The PDK used here is IHP SG13G2 with a modified .lib file: the timing, capacitance and power values were changed, while the .lef, .gds and wire RC files are unchanged. All results below are for the modified .lib, and differ from what the original PDK gives.

**config.mk**
```make
export PLATFORM = ihp-sg13g2
export DESIGN_NAME = noc_vc_fifo
export DESIGN_NICKNAME = d
export VERILOG_FILES = /design/src/rtl/noc_vc_fifo_pkg.sv /design/src/rtl/noc_vc_fifo_chan_ctrl.sv /design/src/rtl/noc_vc_fifo.sv
export SDC_FILE = /design/constraint.sdc
export NUM_CORES = 1
export LEC_CHECK = 0
export ABC_AREA = 1
export BUFFER_PORTS_ARGS = -buffer_cell sg13g2_buf_2
export CAP_MARGIN = 25
export CORE_MARGIN = 25
export CORE_UTILIZATION = 62
export CTS_CLUSTER_SIZE = 8
export DETAILED_ROUTE_END_ITERATION = 6
export GPL_TIMING_DRIVEN = 1
export HOLD_SLACK_MARGIN = 0.05
export LIB_FILES = /design/modified/sg13g2_stdcell_typ_1p20V_25C.lib
export PLACE_DENSITY_LB_ADDON = 0.25
export SKIP_CTS_REPAIR_TIMING = 1
export SLEW_MARGIN = 20
export SYNTH_ARGS = -nofsm -noshare
export SYNTH_HDL_FRONTEND = slang
export SYNTH_SLANG_ARGS = --single-unit
```
**constraint.sdc**
```tcl
create_clock -name clk -period 1.8 [get_ports clk]
set_input_delay 0.36 -clock clk [delete_from_list [all_inputs] [get_ports clk]]
set_output_delay 0.36 -clock clk [all_outputs]
set_load 0.02 [all_outputs]
```
**src/rtl/noc_vc_fifo_pkg.sv**
```systemverilog
// noc_vc_fifo_pkg: shared types and helpers for the virtual-channel input buffer
package noc_vc_fifo_pkg;

    typedef logic [7:0] vc_id_t;

    typedef struct packed {
        logic empty;
        logic almost_full;
        logic full;
    } vc_flags_t;

    function automatic vc_flags_t count_to_flags(input int count, input int threshold, input int depth);
        vc_flags_t f;
        f.empty       = count == 0;
        f.almost_full = count >= threshold;
        f.full        = count == depth;
        return f;
    endfunction

endpackage

```
**src/rtl/noc_vc_fifo_chan_ctrl.sv**
```systemverilog
// noc_vc_fifo_chan_ctrl: occupancy, pointers, flags and sticky errors of one virtual channel
module noc_vc_fifo_chan_ctrl
    import noc_vc_fifo_pkg::*;
#(
    parameter int DEPTH              = 8,
    parameter int THRESHOLD          = DEPTH - 1,
    parameter int PUSH_WHEN_FULL_POP = 1,
    localparam int PW                = $clog2(DEPTH),
    localparam int CW                = $clog2(DEPTH + 1)
) (
    input  logic          clk,
    input  logic          rst,
    input  logic          clear_i,
    input  logic          push_i,
    input  logic          pop_i,
    output logic          push_ok_o,
    output logic          pop_ok_o,
    output logic [PW-1:0] wr_ptr_o,
    output logic [PW-1:0] rd_ptr_o,
    output logic [CW-1:0] count_o,
    output vc_flags_t     flags_o,
    output logic          overflow_o,
    output logic          underflow_o
);

    logic [PW-1:0] wr_ptr_q, wr_ptr_d, rd_ptr_q, rd_ptr_d;
    logic [CW-1:0] count_q, count_d;
    logic          overflow_q, overflow_d, underflow_q, underflow_d;

    assign flags_o     = count_to_flags(int'(count_q), THRESHOLD, DEPTH);
    assign pop_ok_o    = pop_i && !clear_i && !flags_o.empty;
    assign push_ok_o   = push_i && !clear_i && (!flags_o.full || (PUSH_WHEN_FULL_POP != 0 && pop_ok_o));
    assign wr_ptr_o    = wr_ptr_q;
    assign rd_ptr_o    = rd_ptr_q;
    assign count_o     = count_q;
    assign overflow_o  = overflow_q;
    assign underflow_o = underflow_q;

    // next state; a clear wins over any request to this channel and drops its errors
    always_comb begin
        wr_ptr_d    = clear_i ? '0 : wr_ptr_q + PW'(push_ok_o);
        rd_ptr_d    = clear_i ? '0 : rd_ptr_q + PW'(pop_ok_o);
        count_d     = clear_i ? '0 : count_q + CW'(push_ok_o) - CW'(pop_ok_o);
        overflow_d  = !clear_i && (overflow_q || (push_i && !push_ok_o));
        underflow_d = !clear_i && (underflow_q || (pop_i && flags_o.empty));
    end

    // channel state registers
    always_ff @(posedge clk) begin
        if (rst) begin
            wr_ptr_q    <= '0;
            rd_ptr_q    <= '0;
            count_q     <= '0;
            overflow_q  <= 1'b0;
            underflow_q <= 1'b0;
        end else begin
            wr_ptr_q    <= wr_ptr_d;
            rd_ptr_q    <= rd_ptr_d;
            count_q     <= count_d;
            overflow_q  <= overflow_d;
            underflow_q <= underflow_d;
        end
    end

endmodule

```
**src/rtl/noc_vc_fifo.sv**
```systemverilog
// noc_vc_fifo: per-VC input buffer sharing one storage array, with registered credit return
module noc_vc_fifo
    import noc_vc_fifo_pkg::*;
#(
    parameter int WIDTH              = 32,
    parameter int CHANNELS           = 4,
    parameter int DEPTH              = 8,
    parameter int THRESHOLD          = DEPTH - 1,
    parameter int PUSH_WHEN_FULL_POP = 1,
    localparam int VW                = CHANNELS > 1 ? $clog2(CHANNELS) : 1,
    localparam int CW                = $clog2(DEPTH + 1)
) (
    input  logic                   clk,
    input  logic                   rst,
    input  logic [CHANNELS-1:0]    i_clear,
    input  logic                   i_push,
    input  logic [VW-1:0]          i_push_vc,
    input  logic [WIDTH-1:0]       i_data,
    input  logic                   i_pop,
    input  logic [VW-1:0]          i_pop_vc,
    output logic [WIDTH-1:0]       o_data,
    output logic [CHANNELS-1:0]    o_empty,
    output logic [CHANNELS-1:0]    o_almost_full,
    output logic [CHANNELS-1:0]    o_full,
    output logic [CHANNELS*CW-1:0] o_count,
    output logic                   o_credit_valid,
    output logic [VW-1:0]          o_credit_vc,
    output logic [CHANNELS-1:0]    o_overflow,
    output logic [CHANNELS-1:0]    o_underflow
);

    localparam int NV = 1 << VW;
    localparam int PW = $clog2(DEPTH);

    logic [WIDTH-1:0] mem_q [NV*DEPTH];
    logic [PW-1:0]    wr_ptr [NV];
    logic [PW-1:0]    rd_ptr [NV];
    logic [NV-1:0]    push_ok, pop_ok, empty_all;
    logic             credit_valid_q;
    logic [VW-1:0]    credit_vc_q;

    // unused channel ids (CHANNELS not a power of two) read as permanently empty
    for (genvar c = 0; c < NV; c++) begin : g_vc
        if (c < CHANNELS) begin : g_ch
            vc_flags_t     flags;
            logic [CW-1:0] count;
            noc_vc_fifo_chan_ctrl #(
                .DEPTH(DEPTH),
                .THRESHOLD(THRESHOLD),
                .PUSH_WHEN_FULL_POP(PUSH_WHEN_FULL_POP)
            ) u_ctrl (
                .clk(clk),
                .rst(rst),
                .clear_i(i_clear[c]),
                .push_i(i_push && i_push_vc == VW'(c)),
                .pop_i(i_pop && i_pop_vc == VW'(c)),
                .push_ok_o(push_ok[c]),
                .pop_ok_o(pop_ok[c]),
                .wr_ptr_o(wr_ptr[c]),
                .rd_ptr_o(rd_ptr[c]),
                .count_o(count),
                .flags_o(flags),
                .overflow_o(o_overflow[c]),
                .underflow_o(o_underflow[c])
            );
            assign empty_all[c]       = flags.empty;
            assign o_empty[c]         = flags.empty;
            assign o_almost_full[c]   = flags.almost_full;
            assign o_full[c]          = flags.full;
            assign o_count[c*CW +: CW] = count;
        end else begin : g_pad
            assign push_ok[c]   = 1'b0;
            assign pop_ok[c]    = 1'b0;
            assign wr_ptr[c]    = '0;
            assign rd_ptr[c]    = '0;
            assign empty_all[c] = 1'b1;
        end
    end

    assign o_data         = empty_all[i_pop_vc] ? '0 : mem_q[{i_pop_vc, rd_ptr[i_pop_vc]}];
    assign o_credit_valid = credit_valid_q;
    assign o_credit_vc    = credit_vc_q;

    // shared storage written at {vc, wr_ptr}; contents are not reset
    always_ff @(posedge clk) begin
        if (|push_ok) mem_q[{i_push_vc, wr_ptr[i_push_vc]}] <= i_data;
    end

    // one credit per accepted pop, presented the cycle after the pop
    always_ff @(posedge clk) begin
        if (rst) begin
            credit_valid_q <= 1'b0;
            credit_vc_q    <= '0;
        end else begin
            credit_valid_q <= |pop_ok;
            if (|pop_ok) credit_vc_q <= i_pop_vc;
        end
    end

endmodule

```
**ihp-sg13g2_excerpts/config.mk**
```make
# Some lines of ihp-sg13g2/config.mk
# A value set with ?= is a default, which the design's own settings replace.
export DONT_USE_CELLS += \
sg13g2_lgcp_1 \
sg13g2_sighold \
sg13g2_slgcp_1 \
sg13g2_dfrbp_2
export IO_PLACER_V ?= Metal2
export IO_PLACER_H ?= Metal3
export MIN_ROUTING_LAYER    ?= Metal2
export MAX_ROUTING_LAYER    ?= Metal5
```
**ihp-sg13g2_excerpts/tech.lef**
```lef
# Some lines of ihp-sg13g2/lef/sg13g2_tech.lef
LAYER Metal2
  TYPE ROUTING ;
  DIRECTION VERTICAL ;
  PITCH 0.48 ;
  WIDTH 0.20 ;
END Metal2
LAYER Metal3
  TYPE ROUTING ;
  DIRECTION HORIZONTAL ;
  PITCH 0.42 ;
  WIDTH 0.20 ;
END Metal3
LAYER Metal4
  TYPE ROUTING ;
  DIRECTION VERTICAL ;
  PITCH 0.48 ;
  WIDTH 0.20 ;
END Metal4
LAYER Metal5
  TYPE ROUTING ;
  DIRECTION HORIZONTAL ;
  PITCH 0.42 ;
  WIDTH 0.20 ;
END Metal5
# Some lines of ihp-sg13g2/lef/sg13g2_stdcell.lef
SITE CoreSite
  CLASS CORE ;
  SIZE 0.48 BY 3.78 ;
END CoreSite
```
**ihp-sg13g2_excerpts/setRC.tcl**
```tcl
# Some lines of ihp-sg13g2/setRC.tcl
# kohm/um and pF/um, for estimates until the routed wires are extracted.
set_layer_rc -layer Metal2 -resistance 2.53519E-03 -capacitance 1.69121E-04
set_layer_rc -layer Metal3 -resistance 1.54329E-03 -capacitance 1.82832E-04
set_layer_rc -layer Metal4 -resistance 6.31424E-04 -capacitance 1.66454E-04
set_layer_rc -layer Metal5 -resistance 6.84051E-04 -capacitance 8.57431E-05
set_wire_rc -signal -resistance 2.07259E-03 -capacitance 1.73072E-04
set_wire_rc -clock -resistance 2.48603E-03 -capacitance 1.44812E-04
```
**ihp-sg13g2_excerpts/modified/cells.lib**
```liberty
/* modified .lib (not the original values) */
/* An excerpt, not the whole library; the values are the modified ones that the flow read. Cells:
   for some kinds of gate, the type with the most instances after synthesis. It also covers part of
   the worst setup path after layout. Some of that path's arcs have their delay table, with only the
   index points near the path's slews and loads. Further tables are examples, with their first few
   index points only. Everything else is left out. */
/* /design/modified/sg13g2_stdcell_typ_1p20V_25C.lib (modified) */
library (sg13g2_stdcell_typ_1p20V_25C) {
  delay_model : table_lookup;
  capacitive_load_unit (1,pf);
  leakage_power_unit : "1pW";
  time_unit : "1ns";
  voltage_unit : "1V";
  nom_voltage : 1.2;
  power_lut_template (POWER_7x7ds1) {
    variable_1 : input_transition_time;
    variable_2 : total_output_net_capacitance;
  }
  lu_table_template (TIMING_DELAY_7x7ds1) {
    variable_1 : input_net_transition;
    variable_2 : total_output_net_capacitance;
  }
  power_lut_template (passive_POWER_7x1ds1) {
    variable_1 : input_transition_time;
  }
  cell (sg13g2_a21oi_1) {
    area : 9.072;
    cell_leakage_power : 76.6996;
    pin (Y) {
      direction : "output";
      function : "!((A1*A2)+B1)";
      timing () {
        related_pin : "A1";
        timing_sense : negative_unate;
        timing_type : combinational;
        cell_rise (TIMING_DELAY_7x7ds1) {
          index_1 ("0.0186, 0.0966, 0.174");
          index_2 ("0.001, 0.0234");
          values ( \
            "0.0375282, 0.142962", \
            "0.0581182, 0.16893", \
            "0.0693893, 0.190762" \
          );
        }
      }
      internal_power () {
        related_pin : "B1";
        rise_power (POWER_7x7ds1) {
          index_1 ("0.0186, 0.0966");
          index_2 ("0.001, 0.0234");
          values ( \
            "0.0020284, 0.00243311", \
            "0.00197463, 0.00220801" \
          );
        }
      }
    }
    pin (A1) {
      direction : "input";
      capacitance : 0.00280295;
    }
    pin (A2) {
      direction : "input";
      capacitance : 0.00283603;
    }
    pin (B1) {
      direction : "input";
      capacitance : 0.00267681;
    }
  }
  cell (sg13g2_and2_1) {
    area : 9.072;
    cell_leakage_power : 90.8226;
    pin (X) {
      direction : "output";
      function : "(A*B)";
      timing () {
        related_pin : "A";
        timing_sense : positive_unate;
        timing_type : combinational;
        cell_rise (TIMING_DELAY_7x7ds1) {
          index_1 ("0.0186, 0.0966");
          index_2 ("0.001, 0.0234");
          values ( \
            "0.0450823, 0.0918558", \
            "0.0669713, 0.114407" \
          );
        }
      }
    }
    pin (A) {
      direction : "input";
      capacitance : 0.00205947;
    }
    pin (B) {
      direction : "input";
      capacitance : 0.00205426;
    }
  }
  cell (sg13g2_buf_1) {
    area : 7.2576;
    cell_leakage_power : 86.0473;
    pin (X) {
      direction : "output";
      function : "A";
    }
    pin (A) {
      direction : "input";
      capacitance : 0.00172018;
    }
  }
  cell (sg13g2_buf_2) {
    area : 9.072;
    pin (X) {
      direction : "output";
      function : "A";
      timing () {
        related_pin : "A";
        timing_sense : positive_unate;
        timing_type : combinational;
        cell_rise (TIMING_DELAY_7x7ds1) {
          index_1 ("0.0186, 0.0966, 0.174, 0.3294, 0.6408");
          index_2 ("0.001, 0.0468, 0.078");
          values ( \
            "0.0448546, 0.100962, 0.135974", \
            "0.0748067, 0.131778, 0.166752", \
            "0.0941864, 0.152343, 0.18737", \
            "0.122234, 0.183774, 0.21823", \
            "0.16075, 0.230199, 0.264294" \
          );
        }
      }
    }
    pin (A) {
      direction : "input";
      capacitance : 0.00199064;
    }
  }
  cell (sg13g2_buf_4) {
    area : 14.5152;
    pin (X) {
      direction : "output";
      function : "A";
      timing () {
        related_pin : "A";
        timing_sense : positive_unate;
        timing_type : combinational;
        cell_rise (TIMING_DELAY_7x7ds1) {
          index_1 ("0.0186, 0.0966");
          index_2 ("0.001, 0.0936, 0.156");
          values ( \
            "0.0566902, 0.117178, 0.152395", \
            "0.0900496, 0.151483, 0.186518" \
          );
        }
      }
    }
    pin (A) {
      direction : "input";
      capacitance : 0.00281363;
    }
  }
  cell (sg13g2_dfrbpq_1) {
    area : 48.9888;
    cell_leakage_power : 255.258;
    pin (Q) {
      direction : "output";
      function : "IQ";
      timing () {
        related_pin : "CLK";
        timing_sense : non_unate;
        timing_type : rising_edge;
        cell_rise (TIMING_DELAY_7x7ds1) {
          index_1 ("0.0186, 0.0966, 0.174");
          index_2 ("0.001, 0.0234, 0.039");
          values ( \
            "0.112545, 0.15952, 0.190708", \
            "0.139596, 0.186985, 0.218256", \
            "0.158077, 0.20538, 0.236643" \
          );
        }
      }
    }
    pin (CLK) {
      direction : "input";
      capacitance : 0.00218805;
      internal_power () {
        rise_power (passive_POWER_7x1ds1) {
          index_1 ("0.0186, 0.0966");
          values ( \
            "0.00684902, 0.00660951" \
          );
        }
      }
    }
    pin (D) {
      direction : "input";
      capacitance : 0.0011215;
    }
    pin (RESET_B) {
      direction : "input";
      capacitance : 0.00401846;
    }
    ff (IQ,IQN) {
      clear : "RESET_B'";
      clocked_on : "CLK";
      next_state : "D";
    }
  }
  cell (sg13g2_inv_1) {
    area : 5.4432;
    cell_leakage_power : 39.692;
    pin (Y) {
      direction : "output";
      function : "!(A)";
    }
    pin (A) {
      direction : "input";
      capacitance : 0.00217926;
    }
  }
  cell (sg13g2_inv_4) {
    area : 10.8864;
    pin (Y) {
      direction : "output";
      function : "!(A)";
      timing () {
        related_pin : "A";
        timing_sense : negative_unate;
        timing_type : combinational;
        cell_fall (TIMING_DELAY_7x7ds1) {
          index_1 ("0.0186, 0.0966, 0.174");
          index_2 ("0.001, 0.0936");
          values ( \
            "0.0169152, 0.0749989", \
            "0.0332595, 0.122384", \
            "0.0415313, 0.157692" \
          );
        }
      }
    }
    pin (A) {
      direction : "input";
      capacitance : 0.00852804;
    }
  }
  cell (sg13g2_nand2_1) {
    area : 7.2576;
    cell_leakage_power : 52.8096;
    pin (Y) {
      direction : "output";
      function : "!(A*B)";
      timing () {
        related_pin : "A";
        timing_sense : negative_unate;
        timing_type : combinational;
        cell_rise (TIMING_DELAY_7x7ds1) {
          index_1 ("0.0186, 0.0966");
          index_2 ("0.001, 0.0234, 0.039");
          values ( \
            "0.0220365, 0.0842545, 0.126193", \
            "0.0423944, 0.125628, 0.169062" \
          );
        }
      }
    }
    pin (A) {
      direction : "input";
      capacitance : 0.00225103;
    }
    pin (B) {
      direction : "input";
      capacitance : 0.00232293;
    }
  }
  cell (sg13g2_nor2_1) {
    area : 7.2576;
    cell_leakage_power : 43.1202;
    pin (Y) {
      direction : "output";
      function : "!(A+B)";
      internal_power () {
        related_pin : "B";
        rise_power (POWER_7x7ds1) {
          index_1 ("0.0186, 0.0966, 0.174");
          index_2 ("0.001, 0.0234, 0.039");
          values ( \
            "0.0011594, 0.00137625, 0.00137755", \
            "0.0011161, 0.00124478, 0.00126322", \
            "0.00119608, 0.0012333, 0.00124318" \
          );
        }
      }
    }
    pin (A) {
      direction : "input";
      capacitance : 0.00279743;
    }
    pin (B) {
      direction : "input";
      capacitance : 0.00268554;
    }
  }
  cell (sg13g2_nor3_2) {
    area : 16.3296;
    pin (Y) {
      direction : "output";
      function : "!(A+B+C)";
      timing () {
        related_pin : "A";
        timing_sense : negative_unate;
        timing_type : combinational;
        cell_rise (TIMING_DELAY_7x7ds1) {
          index_1 ("0.0186, 0.0966, 0.174");
          index_2 ("0.001, 0.0468");
          values ( \
            "0.0453833, 0.178433", \
            "0.0616788, 0.196216", \
            "0.0713538, 0.210345" \
          );
        }
      }
    }
    pin (A) {
      direction : "input";
      capacitance : 0.00529891;
    }
    pin (B) {
      direction : "input";
      capacitance : 0.00529166;
    }
    pin (C) {
      direction : "input";
      capacitance : 0.0051261;
    }
  }
  cell (sg13g2_o21ai_1) {
    area : 9.072;
    cell_leakage_power : 96.2464;
    pin (Y) {
      direction : "output";
      function : "!((A1+A2)*B1)";
      timing () {
        related_pin : "A1";
        timing_sense : negative_unate;
        timing_type : combinational;
        cell_rise (TIMING_DELAY_7x7ds1) {
          index_1 ("0.0186, 0.0966, 0.174");
          index_2 ("0.0234, 0.039");
          values ( \
            "0.140885, 0.20852", \
            "0.1613, 0.229113", \
            "0.178772, 0.246833" \
          );
        }
      }
    }
    pin (A1) {
      direction : "input";
      capacitance : 0.00266352;
    }
    pin (A2) {
      direction : "input";
      capacitance : 0.00263907;
    }
    pin (B1) {
      direction : "input";
      capacitance : 0.00253561;
    }
  }
  cell (sg13g2_tiehi) {
    area : 7.2576;
    cell_leakage_power : 44.7109;
    pin (L_HI) {
      direction : "output";
      function : "1";
    }
  }
  cell (sg13g2_xnor2_1) {
    area : 14.5152;
    cell_leakage_power : 101.279;
    pin (Y) {
      direction : "output";
      function : "!(A^B)";
      timing () {
        related_pin : "A";
        timing_sense : non_unate;
        timing_type : combinational;
        cell_rise (TIMING_DELAY_7x7ds1) {
          index_1 ("0.0186, 0.0966");
          index_2 ("0.001, 0.0234");
          values ( \
            "0.0435169, 0.149132", \
            "0.0655502, 0.174866" \
          );
        }
      }
    }
    pin (A) {
      direction : "input";
      capacitance : 0.00511583;
    }
    pin (B) {
      direction : "input";
      capacitance : 0.00463036;
    }
  }
}
```
The following results are with the modified .lib, not the original.
# Cells and area after synthesis, for the excerpt's cell types
# synth_cells_by_type
cell	n	total_area_um2
nor2_1	1769	12838.7
dfrbpq_1	1075	52663.0
a21oi_1	802	7275.7
o21ai_1	353	3202.4
buf_1	193	1400.7
buf_4	156	2264.4
inv_1	146	794.7
buf_2	142	1288.2
nand2_1	85	616.9
and2_1	7	63.5
xnor2_1	6	87.1
nor3_2	4	65.3
inv_4	2	21.8
tiehi	1	7.3
other types (17)	1724	21914.1
all cells	6465	104503.7

# Slew, load and delay along the final worst setup path
# With extracted wires. A load is pins plus wire; the timer also models wire resistance, so a delay can differ from the table's value at that load.
# layout_path_start
path_kind	in2out
port_arrival_ns	0.3600
# layout_arcs
cell	pins	edge_in_out	wire_delay_in_ns	input_slew_ns	output_load_pF	cell_delay_ns	t_out_ns
buf_4	A->X	rise->rise	0.0002	0.0004	0.0395	0.0736	0.4338
nor2_2	B->Y	rise->fall	0.0007	0.0429	0.0104	0.0259	0.4604
buf_2	A->X	fall->fall	0.0001	0.0181	0.0090	0.0572	0.5177
nand2_1	A->Y	fall->rise	0.0001	0.0212	0.0037	0.0302	0.5480
o21ai_1	B1->Y	rise->fall	0.0000	0.0295	0.0036	0.0283	0.5763
buf_2	A->X	fall->fall	0.0000	0.0257	0.0318	0.0837	0.6600
nor2_2	B->Y	fall->rise	0.0016	0.0488	0.0188	0.0632	0.7247
buf_8	A->X	rise->rise	0.0003	0.0623	0.0360	0.0726	0.7976
inv_4	A->Y	rise->fall	0.0004	0.0257	0.0379	0.0421	0.8401
buf_8	A->X	fall->fall	0.0012	0.0370	0.0376	0.0673	0.9086
buf_8	A->X	fall->fall	0.0016	0.0235	0.0594	0.0674	0.9776
buf_8	A->X	fall->fall	0.0026	0.0299	0.0252	0.0615	1.0417
nor3_2	A->Y	fall->rise	0.0003	0.0199	0.0114	0.0757	1.1177
nor2_2	A->Y	rise->fall	0.0002	0.0674	0.0066	0.0317	1.1496
nor2_2	A->Y	fall->rise	0.0001	0.0196	0.0076	0.0386	1.1883
nor2_2	B->Y	rise->fall	0.0001	0.0316	0.0146	0.0271	1.2154
o21ai_1	A1->Y	fall->rise	0.0004	0.0239	0.0334	0.1848	1.4006
buf_2	A->X	rise->rise	0.0014	0.2232	0.0198	0.1272	1.5292
nor2_2	B->Y	rise->fall	0.0006	0.0452	0.0247	0.0404	1.5702
nor2b_1	A->Y	fall->rise	0.0007	0.0357	0.0043	0.0393	1.6102
buf_2	A->X	rise->rise	0.0000	0.0362	0.0245	0.0803	1.6905
# layout_capture
arrival_time_ns	1.6909
required_time_ns	1.4400
path_slack_ns	-0.2509

The following results are with the modified .lib, not the original.
==> results.md <==
* CORE AREA at 167000 µm²
* Hold Slack at 194 ps
* Max cap viols at 0
* Crit path top cell by count: nor2_2
* Die area at 212000 µm²
* TNS Setup at -5290 ps
* Cts bufs inserted at 184
* Clock power share at 40.3%
* Worst-margin pin slew at 650 ps
* Clock Sinks at 1075
* Iter 0 DRT Violations at 4118
* Worst setup EP type: output port
* Max-fanout violation count at 1
* Count of pins over their slew limit at 0
* Drc violations at 0
* Most common cell after layout, fill and taps aside: nor2_1
* Via/cell ratio at 6.18
* First-pass GRT wire length at 354000 µm
* Slowest stage delay, CP at 180 ps
* Yosys warns at 1
* Net Sw Power at 9270 µW
* Wire length on Metal4 at 19500 µm
* Row cnt at 108
* Clock Latency Late Sink at 300 ps
* TritonCTS clock tree: done
* Final Hold Violating Endpoints at 0
* Drt pass-1 iters at 5
* N_taps at 0
* CP Max Fanout at 7
* Period utilization at 114%
* Die Y at 461 µm
* Global-route usage over all layers at 14.1%
* Hold Crit Start: g_vc[2].g_ch.u_ctrl.underflow_o
* Antenna violations before repair at 0
* Final WS setup at -251 ps
* Synth Register Bits at 1075
* Metal3 wire length at 103000 µm
* Startpoint Class: input port
* Drt total wl at 246000 µm
* P_int at 31900 µW
* Post-Synthesis Cells at 6465
* Synth cell types at 31
* DPL Wire Length at 182000 µm
* Peak VDD IR at 0.0106 V
* Cell family contributing the most delay on the critical path: buffers and inverters
* Largest net degree at the start of global routing at 17
* Combinational share of power at 8.1%
* Share of power burned in registers at 51.6%
* Failing checks: max-fanout violations, negative setup slack
* Fmax at 0.488 GHz
* Longest Clk Path Bufs at 4
* Pwr Density at 325 nW/µm²
* Vias in the first global route at 48500
* Power Total at 41100 µW
* Sequential cell area fraction in the yosys report at 50.4%
* Initial core utilization at 62.4%
* Root Buffer: buf_16
* CP Launch Point: i_pop_vc[0]
* Ant. Diodes at 0
* Critical path class: input port to output port
* R2r startpoint: g_vc[3].g_ch.u_ctrl.rd_ptr_o[0]
* Clock-pin slew on the worst setup and hold paths at 20 ps
* Area growth, synth to finish at 21.2%
* Inst Count DP at 8162
* Fin cells at 8416
* Commonest cells after routing, fill and taps aside: nor2_1, tiehi, dfrbpq_1
* Worst path cell trace: buf_4, nor2_2, buf_2, nand2_1, o21ai_1, buf_2, nor2_2, buf_8, inv_4, buf_8, buf_8, buf_8, nor3_2, nor2_2, nor2_2, nor2_2, o21ai_1, buf_2, nor2_2, nor2b_1, buf_2
* Detail Route Antenna Nets at 0
* Hold Path Class: register to register
* Port buffer count at 114
* Via Count at 52000
* WP buf/inv at 10
* RSZ-0062 raised after global routing: yes
* CTS HTree Levels at 5
* Layout cell share with drive strength beyond 1 at 20.1%
* Syn Area/Cell at 16.2 µm²
* Crit path DAT at 1690 ps
* Switching Share at 22.5%
* Post-Syn Area at 105000 µm²
* Tmin final at 2050 ps
* Global placement routability congestion at 0.521
* Crit path required time at 1440 ps
* Avg WL per Cell at 29.3 µm
* Outcome: finished, violations left
* Critical Path Slowest Stage Cell: o21ai_1
* Fin nets at 8454
* Skew final at 11.9 ps
* Ports at 115
* Routed Metal2 length at 123000 µm
* Static leakage at 2.50 µW
* Slew margin rel. at 74.1%
* Total global routing overflow at 0
* Final setup viols at 35
* Die outline width at 461 µm
[power groups by stage]
stage	Clock (µW)	Sequential [µW]	Combinational [µW]
floorplan	0	21100	1870
global placement	0	21300	2800
detailed placement	0	21300	2910
CTS	16400	21200	2960
global route	17300	21300	3730
finish	16600	21200	3350
[synth_stat cells (all sizes together)]
| cell type | instances | share of area [%] |
|---|---|---|
| nor2 | 1952 | 14 |
| nor2b | 87 | 0.77 |
| tiehi | 1 | 0.0069 |
| inv | 163 | 0.90 |
| nor4 | 31 | 0.64 |
| nand2b | 4 | 0.035 |
| a22oi | 7 | 0.073 |
| a21oi | 1042 | 10 |
| nand2 | 134 | 1.1 |
| and2 | 7 | 0.061 |
| xnor2 | 6 | 0.083 |
| o21ai | 353 | 3.1 |
| xor2 | 4 | 0.056 |
| nor3 | 896 | 7.8 |
| nand3 | 6 | 0.052 |
| dfrbpq | 1075 | 50 |
| a221oi | 1 | 0.014 |
| buf | 696 | 10 |
[kinds of logic after synthesis]
logic type,after synthesis,synth area share [%]
and+or+nand+nor,3117,24.6
AOI/OAI and AO/OA,1403,13.4
DFF,1075,50.4
buffers and inverters,859,11.4
xor gates and xnor gates,10,0.139
other,1,0.00694
[metrics by stage]
| step | worst slack, ps | utilization [%] | instance area (µm²) |
|---|---|---|---|
| 2_1_floorplan | 228 | - | 112000 |
| 3_3_place_gp | -462 | 66.8 | 112000 |
| 3_5_place_dp | -481 | 66.8 | 112000 |
| 4_1_cts | -598 | 72.0 | 121000 |
| 5_1_grt | -383 | 75.7 | 127000 |
| 6_report | -251 | 75.7 | 127000 |
[layer usage]
metal | vias to the layer above | part of all wire, % | GRT usage [%]
Metal2 | 24300 | 50 | 35.4
Metal4 | 50 | 7.9 | 0.689
Metal1 | 25100 | - | -
Metal3 | 2580 | 42 | 21.8
Metal5 | - | 0.23 | 0
[path summary, 6_finish.rpt]
check / cells after the start / endpoint / slack (ps)
max: 21 / o_data[1] / -250
min: 2 / g_vc[2].g_ch.u_ctrl.underflow_o / 190
max reg2reg: 36 / g_vc[3].g_ch.u_ctrl.rd_ptr_o[2] / -180
min reg2reg: 2 / g_vc[2].g_ch.u_ctrl.underflow_o / 190
[flip-flops by register name (all words and copies together) (netlist names)]
register / count
g_vc.g_ch.u_ctrl.count_o: 16
g_vc.g_ch.u_ctrl.rd_ptr_o: 12
mem_q: 1024
g_vc.g_ch.u_ctrl.underflow_o: 4
g_vc.g_ch.u_ctrl.overflow_o: 4
g_vc.g_ch.u_ctrl.wr_ptr_o: 12
o_credit_vc: 2
o_credit_valid: 1
[worst reg2reg max path, delay by kind of cell (launching register included)]
family                 cells  stage delay, ps
buffers and inverters     32            1560
AND/OR/NAND/NOR            2             110
flip-flops                 1             140
AO/OA/AOI/OAI              2              90
[layout make-up]
type | count | area (µm²)
inverter | 163 | 969
tie | 1075 | 7800
fill | 6805 | 40700
timing repair buffer | 1381 | 15000
clock buffer | 192 | 8710
multi-input combinational | 4530 | 41500
sequential | 1075 | 52700
Note: power is estimated with default switching activity, not from simulation.
